**config.mk**
```make
export PLATFORM = asap7
export DESIGN_NAME = bf16_operand_unpack
export DESIGN_NICKNAME = d
export VERILOG_FILES = /design/src/rtl/bf16_operand_unpack.sv
export SDC_FILE = /design/constraint.sdc
export NUM_CORES = 1
export LEC_CHECK = 0
export BUFFER_PORTS_ARGS = -buffer_cell BUFx2_ASAP7_75t_R
export CAP_MARGIN = 20
export CORE_ASPECT_RATIO = 0.6
export CORE_MARGIN = 1
export CORE_UTILIZATION = 30
export CORNER = WC
export DETAILED_ROUTE_END_ITERATION = 10
export PLACE_DENSITY = 0.62
export SYNTH_ARGS = -nofsm -noshare
export SYNTH_HDL_FRONTEND = slang
export SYNTH_SLANG_ARGS = --single-unit
```
**constraint.sdc**
```tcl
# times in ps, capacitances in fF
create_clock -name clk -period 1390 [get_ports clk]
set_input_delay 0 -clock clk [delete_from_list [all_inputs] [get_ports clk]]
set_output_delay 0 -clock clk [all_outputs]
set_load 0.5 [all_outputs]
```
**src/rtl/bf16_operand_unpack.sv**
```systemverilog
// BF16 multiplier front end: unpacks and classifies an operand pair, precomputes the
// biased exponent sum and a bypass product for special cases. Two-stage valid/ready pipe.

module bf16_operand_lane (
  input  logic       clk,
  input  logic       rst,
  input  logic       ld,
  input  logic [15:0] op,
  output logic       sign,
  output logic [7:0] exp,
  output logic [6:0] man,
  output logic       zero,
  output logic       inf,
  output logic       nan
);
  logic       sign_d, sign_q;
  logic [7:0] exp_d, exp_q;
  logic [6:0] man_d, man_q;
  logic       zero_d, zero_q;
  logic       inf_d, inf_q;
  logic       nan_d, nan_q;
  logic       is_max_exp;

  assign is_max_exp = (op[14:7] == 8'hFF);

  always_comb begin
    sign_d = sign_q;
    exp_d  = exp_q;
    man_d  = man_q;
    zero_d = zero_q;
    inf_d  = inf_q;
    nan_d  = nan_q;
    if (ld) begin
      sign_d = op[15];
      zero_d = (op[14:7] == 8'h00);
      // Subnormals flush to zero, so a zero operand contributes nothing to the exponent sum.
      exp_d  = zero_d ? 8'h00 : op[14:7];
      man_d  = op[6:0];
      inf_d  = is_max_exp & (op[6:0] == 7'h00);
      nan_d  = is_max_exp & (op[6:0] != 7'h00);
    end
  end

  always_ff @(posedge clk) begin
    if (rst) begin
      sign_q <= 1'b0;
      exp_q  <= 8'h00;
      man_q  <= 7'h00;
      zero_q <= 1'b0;
      inf_q  <= 1'b0;
      nan_q  <= 1'b0;
    end else begin
      sign_q <= sign_d;
      exp_q  <= exp_d;
      man_q  <= man_d;
      zero_q <= zero_d;
      inf_q  <= inf_d;
      nan_q  <= nan_d;
    end
  end

  assign sign = sign_q;
  assign exp  = exp_q;
  assign man  = man_q;
  assign zero = zero_q;
  assign inf  = inf_q;
  assign nan  = nan_q;
endmodule

module bf16_operand_unpack #(
  parameter int BIAS  = 127,
  parameter int CNT_W = 16
) (
  input  logic             clk,
  input  logic             rst,
  input  logic             in_valid,
  output logic             in_ready,
  input  logic [15:0]      op_a,
  input  logic [15:0]      op_b,
  output logic             out_valid,
  input  logic             out_ready,
  output logic             Spd,
  output logic [9:0]       expt_sum,
  output logic [7:0]       mant_a,
  output logic [7:0]       mant_b,
  output logic             is_special,
  output logic [15:0]      special_product,
  output logic [CNT_W-1:0] nan_count
);
  localparam int NUM_LANES = 2;
  localparam logic [15:0] QNAN = 16'h7FC0;

  typedef struct packed {
    logic        spd;
    logic [9:0]  expt_sum;
    logic [7:0]  mant_a;
    logic [7:0]  mant_b;
    logic        is_special;
    logic [15:0] special_product;
  } s2_t;

  logic [NUM_LANES-1:0][15:0] ops;
  logic [NUM_LANES-1:0]       s1_sign, s1_zero, s1_inf, s1_nan;
  logic [NUM_LANES-1:0][7:0]  s1_exp;
  logic [NUM_LANES-1:0][6:0]  s1_man;

  logic s1_valid_d, s1_valid_q;
  logic s2_valid_d, s2_valid_q;
  logic s1_adv, s2_adv, s1_ld, s2_ld, out_fire;
  s2_t  s2_d, s2_q, s2_calc;
  logic [CNT_W-1:0] nan_count_d, nan_count_q;

  assign s2_adv   = !s2_valid_q | out_ready;
  assign s1_adv   = !s1_valid_q | s2_adv;
  assign in_ready = s1_adv;
  assign s1_ld    = s1_adv & in_valid;
  assign s2_ld    = s2_adv & s1_valid_q;
  assign out_fire = s2_valid_q & out_ready;

  assign ops = {op_b, op_a};

  for (genvar i = 0; i < NUM_LANES; i++) begin : g_lane
    bf16_operand_lane u_lane (
      .clk  (clk),
      .rst  (rst),
      .ld   (s1_ld),
      .op   (ops[i]),
      .sign (s1_sign[i]),
      .exp  (s1_exp[i]),
      .man  (s1_man[i]),
      .zero (s1_zero[i]),
      .inf  (s1_inf[i]),
      .nan  (s1_nan[i])
    );
  end

  always_comb begin
    s2_calc          = '0;
    s2_calc.spd      = ^s1_sign;
    s2_calc.expt_sum = {2'b00, s1_exp[0]} + {2'b00, s1_exp[1]} - 10'(BIAS);
    s2_calc.mant_a   = s1_zero[0] ? 8'h00 : {1'b1, s1_man[0]};
    s2_calc.mant_b   = s1_zero[1] ? 8'h00 : {1'b1, s1_man[1]};
    // Inf x 0 is invalid and yields the same quiet NaN as a NaN input.
    if ((|s1_nan) || ((|s1_inf) && (|s1_zero))) begin
      s2_calc.is_special      = 1'b1;
      s2_calc.special_product = QNAN;
    end else if (|s1_inf) begin
      s2_calc.is_special      = 1'b1;
      s2_calc.special_product = {s2_calc.spd, 8'hFF, 7'h00};
    end else if (|s1_zero) begin
      s2_calc.is_special      = 1'b1;
      s2_calc.special_product = {s2_calc.spd, 15'h0000};
    end
  end

  always_comb begin
    s1_valid_d  = s1_adv ? in_valid : s1_valid_q;
    s2_valid_d  = s2_adv ? s1_valid_q : s2_valid_q;
    s2_d        = s2_ld ? s2_calc : s2_q;
    nan_count_d = nan_count_q;
    if (out_fire && (s2_q.special_product == QNAN) && (nan_count_q != {CNT_W{1'b1}}))
      nan_count_d = nan_count_q + 1'b1;
  end

  always_ff @(posedge clk) begin
    if (rst) begin
      s1_valid_q  <= 1'b0;
      s2_valid_q  <= 1'b0;
      s2_q        <= '0;
      nan_count_q <= '0;
    end else begin
      s1_valid_q  <= s1_valid_d;
      s2_valid_q  <= s2_valid_d;
      s2_q        <= s2_d;
      nan_count_q <= nan_count_d;
    end
  end

  assign out_valid       = s2_valid_q;
  assign Spd             = s2_q.spd;
  assign expt_sum        = s2_q.expt_sum;
  assign mant_a          = s2_q.mant_a;
  assign mant_b          = s2_q.mant_b;
  assign is_special      = s2_q.is_special;
  assign special_product = s2_q.special_product;
  assign nan_count       = nan_count_q;
endmodule

```
==> flow_summary_export.csv, run 1 <==
group,metric,value,unit
place,dp_cells,627,
outcome,status,"finished, final reports clean",
critical_path,path_class,"register to register",
floorplanning,core_area,217,sq um
job,drv_cap,0,
cts,hold_buffers,102,
timing,hold_viol_final,0,
timing,fmax,1.73,GHz
cts,root_buffer,"BUFx4",
floorplanning,die_y,13.5,microns
synthesis,yosys.area.top_type,"DFFHQNx1",
place,portBuffers,91,
critical_path,start_kind,"register",
cts,clk_pin_slew,49,ps
synthesis,synth.most_common_cell,"DFFHQNx1",
layout,area_growth,20.7,%
critical_path,crit_chain,"OR3x1 > NAND2x1 > BUFx3 > NAND2x1 > OA211x2 > BUFx2",
cts,cts_tree,"built",
timing,report.final.slew_viol_count,0,
drt,post_drt_wl_per_cell,2.01,microns
synthesis,syn_area,66.5,sq um
cts,cts_setup_buffers,0,
drt,antenna_left,0,
timing,slew_headroom,0.237,
drt,route.m4.wl,143,microns
cts,clock_path_buffers,2,
timing,fin_crit,580,ps
place,dp_hpwl,1.12,mm
layout,nets,696,
timing,fin_crit_sh,0.417,
grt,grt-ovfl-total,0,
timing,finalSetupViolations,0,
synthesis,ys_types,37,
grt,first_global_vias,4572,
synthesis,yosys-top-cells-area,"DFFHQNx1 (38%), OA211x2 (8.2%), BUFx2 (8.1%)",
floorplanning,start_util,0.306,
floorplanning,dieArea,287,sq um
critical_path,cp_slowest_cell,"BUFx3",
power,ir_drop,0.615,mV
drt,wirelength,1.51,mm
timing,setup-tns-final,0,ps
critical_path,critPathTopFamily,"simple AND/OR/NAND/NOR gates",
floorplanning,ios,98,
drt,dr_wl_m3,598,microns
grt,grt_first_pass_wirelength,2.34,mm
layout,final_util,0.369,
cts,cts_made_buffers,9,
critical_path,end_kind,"register",
floorplanning,rows,42,
place,gp_congestion,0.558,
drt,drc,0,
synthesis,synth_seq_area_share,0.382,
layout,diodes,0,
synthesis,synthCells,524,
critical_path,crit_fanout,50,
grt,grt_max_degree,51,
synthesis,synth_top_area_share,0.382,
cts,cts.sinks,87,
drt,num_vias,4985,
timing,fin_skew,8.92,ps
layout,fillers,1037,
worst_hold_path,hold_path_class,"primary input to register",
synthesis,ys.flop_type,"DFFHQNx1",
synthesis,async_reset_ff_frac,0,
critical_path,critPathArrivalTime,678,ps
synthesis,ys.warnings.count,1,
drt,drt_iter0_drc,135,
layout,drive_gt1_frac,0.535,
critical_path,cpPeakStageDelay,134,ps
power,power_density,1690,mW/mm^2
grt,grt_util_all_layers,0.0645,
synthesis,ys_ff_latch,87,
critical_path,cp_num_buf_inv,2,
critical_path,cpMostUsedCell,"NAND2x1",
floorplanning,die_w,21.2,microns
layout,stdcell_count,747,
synthesis,synth.avg_cell_area,0.127,sq um
cts,htree_levels,3,
timing,rsz0062_at_grt,"false",
power,p_leak,1010,nW
synthesis,synth_common_cells,"DFFHQNx1 (87), BUFx2 (74), INVx1 (61)",
drt,via_per_inst,6.67,
cts,post_cts_resized,0,
drt,drt-m2-wl,716,microns
drt,first_pass_iters,4,
timing,worst_pin_slew,244,ps
cts,insertion_delay,100,ps
critical_path,crit_required,1488,ps
==> final timing paths <==
kind | from | slack [ps] | cells after the start | to
hold / removal | op_b[14] | 7 | 5 | g_lane[1].u_lane.zero
setup reg to reg | s1_valid_q | 810 | 6 | g_lane[0].u_lane.man[5]
setup / recovery | s1_valid_q | 810 | 6 | g_lane[0].u_lane.man[5]
hold reg to reg | nan_count[15] | 86 | 1 | nan_count[14]
==> layout by cell type, fill, tap and decap left out, types with 2 or more instances in the layout <==
| cell | instances |
|---|---|
| OAI22x1 | 2 |
| OR2x4 | 2 |
| OAI21x1 | 4 |
| NOR3x1 | 3 |
| BUFx2 | 198 |
| TIELOx1 | 6 |
| AOI21x1 | 3 |
| AND3x1 | 4 |
| XOR2x2 | 5 |
| BUFx4 | 9 |
| OR5x1 | 4 |
| OA211x2 | 47 |
| OR3x1 | 24 |
| INVx6 | 2 |
| INVx1 | 60 |
| AND2x2 | 16 |
| OA21x2 | 28 |
| INVx2 | 2 |
| XNOR2x2 | 21 |
| OR2x2 | 6 |
| AO221x1 | 2 |
| AND4x1 | 3 |
| BUFx24 | 2 |
| OR4x2 | 2 |
| NAND2x1 | 41 |
| AND5x1 | 7 |
| DFFHQNx1 | 87 |
| AND4x2 | 7 |
| FAx1 | 2 |
| NOR2x1 | 30 |
| AO21x1 | 12 |
| OR4x1 | 8 |
| AOI211x1 | 6 |
==> layout make-up <==
class | instances | area [sq um] | area share
clock buffer | 11 | 1.79 | 0.0224
sequential | 87 | 25.4 | 0.316
timing repair buffer | 199 | 14.5 | 0.181
multi-input combinational | 293 | 32.1 | 0.400
tie | 6 | 0.262 | 0.00327
tap | 84 | 2.45 | 0.0305
clock inverter | 5 | 1.01 | 0.0125
inverter | 62 | 2.74 | 0.0342
==> state kept, by name (all words and copies together) (netlist names), 2 cells and up <==
name,flops
mant_b,8
special_product,3
g_lane.u_lane.zero,2
g_lane.u_lane.sign,2
expt_sum,10
g_lane.u_lane.man,14
g_lane.u_lane.exp,16
g_lane.u_lane.inf,2
nan_count,16
mant_a,8
g_lane.u_lane.nan,2
==> routing by layer <==
layer	vias up	global-route usage	part of all wire
M1	1966	-	-
M2	2671	0.172	0.48
M3	290	0.105	0.40
M4	58	0.0241	0.095
M5	0	0.0159	0.031
M6	0	0	0
M7	-	0	0
==> power breakdown <==
part	leakage [nW]	switching, mW	internal (mW)
combinational	734	0.0106	0.0136
clock	45.9	0.0238	0.0229
sequential	235	0.00255	0.0613
==> worst register-to-register path, delay by kind of cell, from the launching register on <==
kind / cells / stage delay [ps]
AOI/OAI and AO/OA: 1 / 63
and+or+nand+nor: 3 / 223
buffers and inverters: 2 / 168
DFF: 1 / 124
==> kinds of logic after synthesis <==
family,synth area share
and+or+nand+nor,0.226
buffers and inverters,0.135
AOI/OAI and AO/OA,0.187
DFF,0.382
xor gates and xnor gates,0.0627
adders and majority gates,0.00614
other,0.000658
==> per-stage QoR <==
stage / hold slack, ps / total power [mW] / worst slack [ps] / cell area [sq um]
after global routing: 3.24 / 0.140 / 793 / 80.2
after CTS: 0.903 / 0.136 / 823 / 80.1
after detailed placement: 51.2 / 0.0872 / 834 / 69.8
after global placement: 50.0 / 0.0868 / 844 / 69.8
after floorplan: 7.55 / 0.0845 / 884 / 66.7
final: 7.45 / 0.136 / 810 / 80.2
Note: power is estimated with default switching activity, not from simulation.
==> run 2, diff against run 1 <==
==> constraint.sdc (replaced) <==
# times in ps, capacitances in fF
create_clock -name clk -period 570 [get_ports clk]
set_input_delay 0 -clock clk [delete_from_list [all_inputs] [get_ports clk]]
set_output_delay 0 -clock clk [all_outputs]
set_load 0.5 [all_outputs]
==> flow_summary_export.csv, run 2 (same netlist as run 1, synthesis figures left out) <==
group,metric,value,unit
outcome,status,"finished, final reports clean",
place,dp_slack,81.5,ps
drt,drc,0,
floorplanning,dieArea,287,sq um
grt,grt_busiest_layer,"M2",
layout,area_growth,18.4,%
job,drv_cap,0,
timing,finalSetupViolations,0,
timing,slew_headroom,0.281,
cts,clock_path_buffers,2,
layout,diodes,0,
critical_path,crit_fanout,4,
floorplanning,core_area,217,sq um
power,power_density,3950,mW/mm^2
cts,clk_pin_slew,40,ps
timing,fin_crit,492,ps
power,fin_total_pwr,0.311,mW
layout,layout_commonest_cell,"BUFx2",
place,dp_cells,632,
drt,wirelength,1.46,mm
timing,fmax,2.03,GHz
critical_path,end_kind,"register",
power,ir_drop,1.31,mV
critical_path,start_kind,"register",
timing,fin_skew,6.42,ps
worst_hold_path,hold_path_class,"primary input to register",
floorplanning,start_util,0.306,
floorplanning,ios,98,
drt,antenna_left,0,
floorplanning,die_y,13.5,microns
cts,cts.sinks,87,
worst_hold_path,min_path_cells,4,
grt,grt_max_degree,45,
layout,final_util,0.362,
timing,rsz0062_at_grt,"false",
drt,num_vias,4888,
drt,first_pass_iters,3,
layout,nets,684,
drt,via_per_inst,6.65,
critical_path,r2r_setup_slack,78,ps
grt,grt-ovfl-total,0,
grt,grt_first_pass_wirelength,2.29,mm
floorplanning,rows,42,
layout,drive_gt1_frac,0.527,
place,portBuffers,91,
critical_path,critPathArrivalTime,570,ps
cts,post_cts_resized,0,
cts,root_buffer,"BUFx4",
cts,htree_levels,3,
timing,worst_pin_slew,230,ps
cts,cts_made_buffers,9,
critical_path,crit_required,647,ps
floorplanning,die_w,21.2,microns
grt,global_route.usage.m4,0.0259,
timing,hold_viol_final,0,
place,postPlaceCellArea,70.3,sq um
drt,post_drt_wl_per_cell,1.99,microns
layout,stdcell_count,735,
timing,setup-tns-final,0,ps
cts,cts_tree,"built",
timing,report.final.slew_viol_count,0,
power,p_leak,988,nW
grt,first_global_vias,4551,
critical_path,rr_worst_depth,7,
layout,final_area,78.7,sq um
place,dp_hpwl,1.09,mm
grt,grt_use_m2,0.166,
critical_path,path_class,"register to register",
timing,fin_crit_sh,0.864,
cts,insertion_delay,95,ps
timing,setup_ws,77.6,ps
place,gp_congestion,0.553,
grt,grt.m3_usage,0.103,
grt,grt_util_all_layers,0.0630,
timing,holdWs,5.96,ps
layout,final_cell_mix,"BUFx2 (184), DFFHQNx1 (87), INVx1 (60), OA211x2 (47), NAND2x1 (41)",
drt,drt_iter0_drc,70,
==> run 2: changes by cell type in the layout (fill, tap and decap cells not counted) <==
cell          delta
BUFx2           -14
BUFx5            +2
INVx3            +2
INVx6            -2
BUFx10           +1
BUFx24           -1
BUFx4f           +1
BUFx6f           +1
CKINVDCx6p67     -1
CKINVDCx8        -1
==> run 2: power by group <==
part	internal [mW]	switching (mW)	total [mW]
combinational	0.0321	0.0256	0.0584
clock	0.0476	0.0491	0.0967
sequential	0.150	0.00583	0.156
total	0.229	0.0806	0.311
==> run 2: cell type report <==
type | count | area (sq um)
inverter | 62 | 2.74
clock inverter | 3 | 0.248
fill | 975 | 139
sequential | 87 | 25.4
tap | 84 | 2.45
clock buffer | 13 | 1.75
multi-input combinational | 293 | 32.1
tie | 6 | 0.262
timing repair buffer | 187 | 13.8
==> run 2: final timing paths <==
kind / from / end
setup / recovery: g_lane[1].u_lane.exp[3] / expt_sum[8]
setup reg to reg: g_lane[1].u_lane.exp[3] / expt_sum[8]
hold reg to reg: nan_count[15] / nan_count[14]
hold / removal: op_b[4] / g_lane[1].u_lane.man[4]
==> run 2: critical path: stages, from the launching register on <==
cell and delay, ps:
DFFHQNx1 103, INVx1 40, FAx1 88, AO21x1 44, OR3x1 58, AOI211x1 53
OA211x2 57, OA21x2 30
==> run 2: repair_timing <==
item | in CTS | in global routing
hold endpoints to repair | 41 | 11
setup endpoints to repair | 0 | 0
hold buffers | 76 | 11
setup buffers | 0 | 0
==> run 2: per-layer routing <==
metal	share of wire	wire length, microns
M4	0.10	150
M6	0	0
M3	0.40	579
M2	0.47	684
M5	0.033	48
M7	0	0
==> run 3, diff against run 2 <==
==> config.mk (replaced) <==
export PLATFORM = asap7
export DESIGN_NAME = bf16_operand_unpack
export DESIGN_NICKNAME = d
export VERILOG_FILES = /design/src/rtl/bf16_operand_unpack.sv
export SDC_FILE = /design/constraint.sdc
export NUM_CORES = 1
export LEC_CHECK = 0
export CAP_MARGIN = 20
export CELL_PAD_IN_SITES_DETAIL_PLACEMENT = 0
export CELL_PAD_IN_SITES_GLOBAL_PLACEMENT = 2
export CORE_ASPECT_RATIO = 0.6
export CORE_MARGIN = 1
export CORE_UTILIZATION = 40
export CORNER = WC
export DETAILED_ROUTE_END_ITERATION = 10
export DONT_BUFFER_PORTS = 1
export PLACE_DENSITY = 0.93
export SYNTH_ARGS = -nofsm -noshare
export SYNTH_HDL_FRONTEND = slang
export SYNTH_SLANG_ARGS = --single-unit
==> flow_summary_export.csv, run 3 (same netlist as run 1, synthesis figures left out) <==
group,metric,value,unit
outcome,status,"finished, final reports clean",
cts,clk_pin_slew,40,ps
critical_path,cpPeakStageDelay,104,ps
cts,root_buffer,"BUFx4",
timing,fin_crit,493,ps
cts,insertion_delay,94,ps
drt,dr_wl_m3,591,microns
timing,finalSetupViolations,0,
critical_path,crit_chain,"INVx1 > FAx1 > AO21x1 > OR3x1 > AOI211x1 > OA211x2 > OA21x2",
layout,diodes,0,
place,dp_hpwl,1.00,mm
place,gp_congestion,0.544,
cts,post_cts_resized,0,
drt,drt-m2-wl,623,microns
cts,cts_tree,"built",
power,ir_drop,2.08,mV
cts,clock_path_buffers,2,
critical_path,end_kind,"register",
grt,grt_max_degree,46,
worst_hold_path,hold_path_class,"primary input to register",
timing,hold_viol_final,0,
timing,fmax,2.03,GHz
drt,drc,0,
floorplanning,rows,36,
timing,slew_headroom,0.293,
cts,cts_made_buffers,9,
timing,rsz0062_at_grt,"false",
drt,wirelength,1.42,mm
floorplanning,start_util,0.413,
critical_path,crit_required,646,ps
critical_path,crit_fanout,4,
grt,grt_first_pass_wirelength,2.18,mm
cts,htree_levels,3,
floorplanning,core_area,161,sq um
grt,first_global_vias,4330,
grt,grt-ovfl-total,0,
grt,grt_util_all_layers,0.0759,
floorplanning,die_y,12.0,microns
layout,drive_gt1_frac,0.476,
timing,report.final.slew_viol_count,0,
cts,cts.sinks,87,
critical_path,start_kind,"register",
layout,layout_commonest_cell,"BUFx2",
layout,nets,621,
timing,fin_crit_sh,0.866,
drt,post_drt_wl_per_cell,2.15,microns
drt,first_pass_iters,4,
drt,route.m4.wl,156,microns
power,p_leak,901,nW
place,portBuffers,0,
timing,holdWs,4.39,ps
power,fin_total_pwr,0.322,mW
critical_path,path_class,"register to register",
critical_path,critPathArrivalTime,569,ps
layout,final_util,0.460,
power,power_density,4350,mW/mm^2
timing,worst_pin_slew,226,ps
timing,fin_skew,7.13,ps
critical_path,cp_slowest_cell,"DFFHQNx1",
job,drv_cap,0,
timing,setup-tns-final,0,ps
floorplanning,ios,98,
floorplanning,die_w,18.6,microns
floorplanning,dieArea,223,sq um
drt,drt_iter0_drc,131,
drt,via_per_inst,7.13,
drt,antenna_left,0,
layout,final_cell_mix,"BUFx2 (122), DFFHQNx1 (87), INVx1 (60), OA211x2 (47), NAND2x1 (41)",
drt,num_vias,4704,
layout,area_growth,11.6,%
[run 3: critical path, delay by kind of cell, from the launching register on]
kind	cells	cell delay [ps]
AO/OA/AOI/OAI	4	182
adder cells (fa/ha/maj)	1	87
flip-flops	1	104
buffers and inverters	1	42
AND/OR/NAND/NOR	1	58
[run 3: final timing paths]
kind,depth (start not counted),slack [ps],start,end
max,7,77,g_lane[1].u_lane.exp[3],expt_sum[8]
min,3,4,in_valid,g_lane[1].u_lane.man[5]
max reg2reg,7,77,g_lane[1].u_lane.exp[3],expt_sum[8]
min reg2reg,1,86,nan_count[15],nan_count[14]
[run 3: where the power goes]
part | leakage (nW) | internal, mW | switching [mW] | total (mW)
combinational | 620 | 0.0291 | 0.0243 | 0.0540
sequential | 235 | 0.150 | 0.00610 | 0.156
clock | 46.2 | 0.0637 | 0.0487 | 0.112
total | 901 | 0.242 | 0.0791 | 0.322
[run 3: repair_timing]
action / 4_1_cts / 5_1_grt
hold buffers: 109 / 9
setup buffers: 0 / 0
hold endpoints to repair: 64 / 8
[run 3: routing by layer]
layer | part of all wire | track usage
M7 | 0 | 0
M6 | 0 | 0
M5 | 0.035 | 0.0178
M3 | 0.42 | 0.129
M4 | 0.11 | 0.0375
M2 | 0.44 | 0.190
[run 3: cell type report]
cell class | instances | area [sq um]
tie cells | 6 | 0.262
inverters | 62 | 2.74
repair buffers | 124 | 9.20
fillers | 784 | 87.0
well taps | 72 | 2.10
clock buffers | 14 | 2.27
clock inverters | 2 | 0.146
flip-flops and latches | 87 | 25.4
multi-input cells | 293 | 32.1
[run 3: through the flow]
step | instances | setup slack [ps] | instance area (sq um)
after CTS | 651 | 77.2 | 73.5
after global placement | 526 | 89.9 | 63.1
final | 660 | 76.6 | 74.2
after floorplan | 529 | 63.9 | 66.7
after detailed placement | 526 | 79.4 | 63.1
after global routing | 660 | 58.3 | 74.2
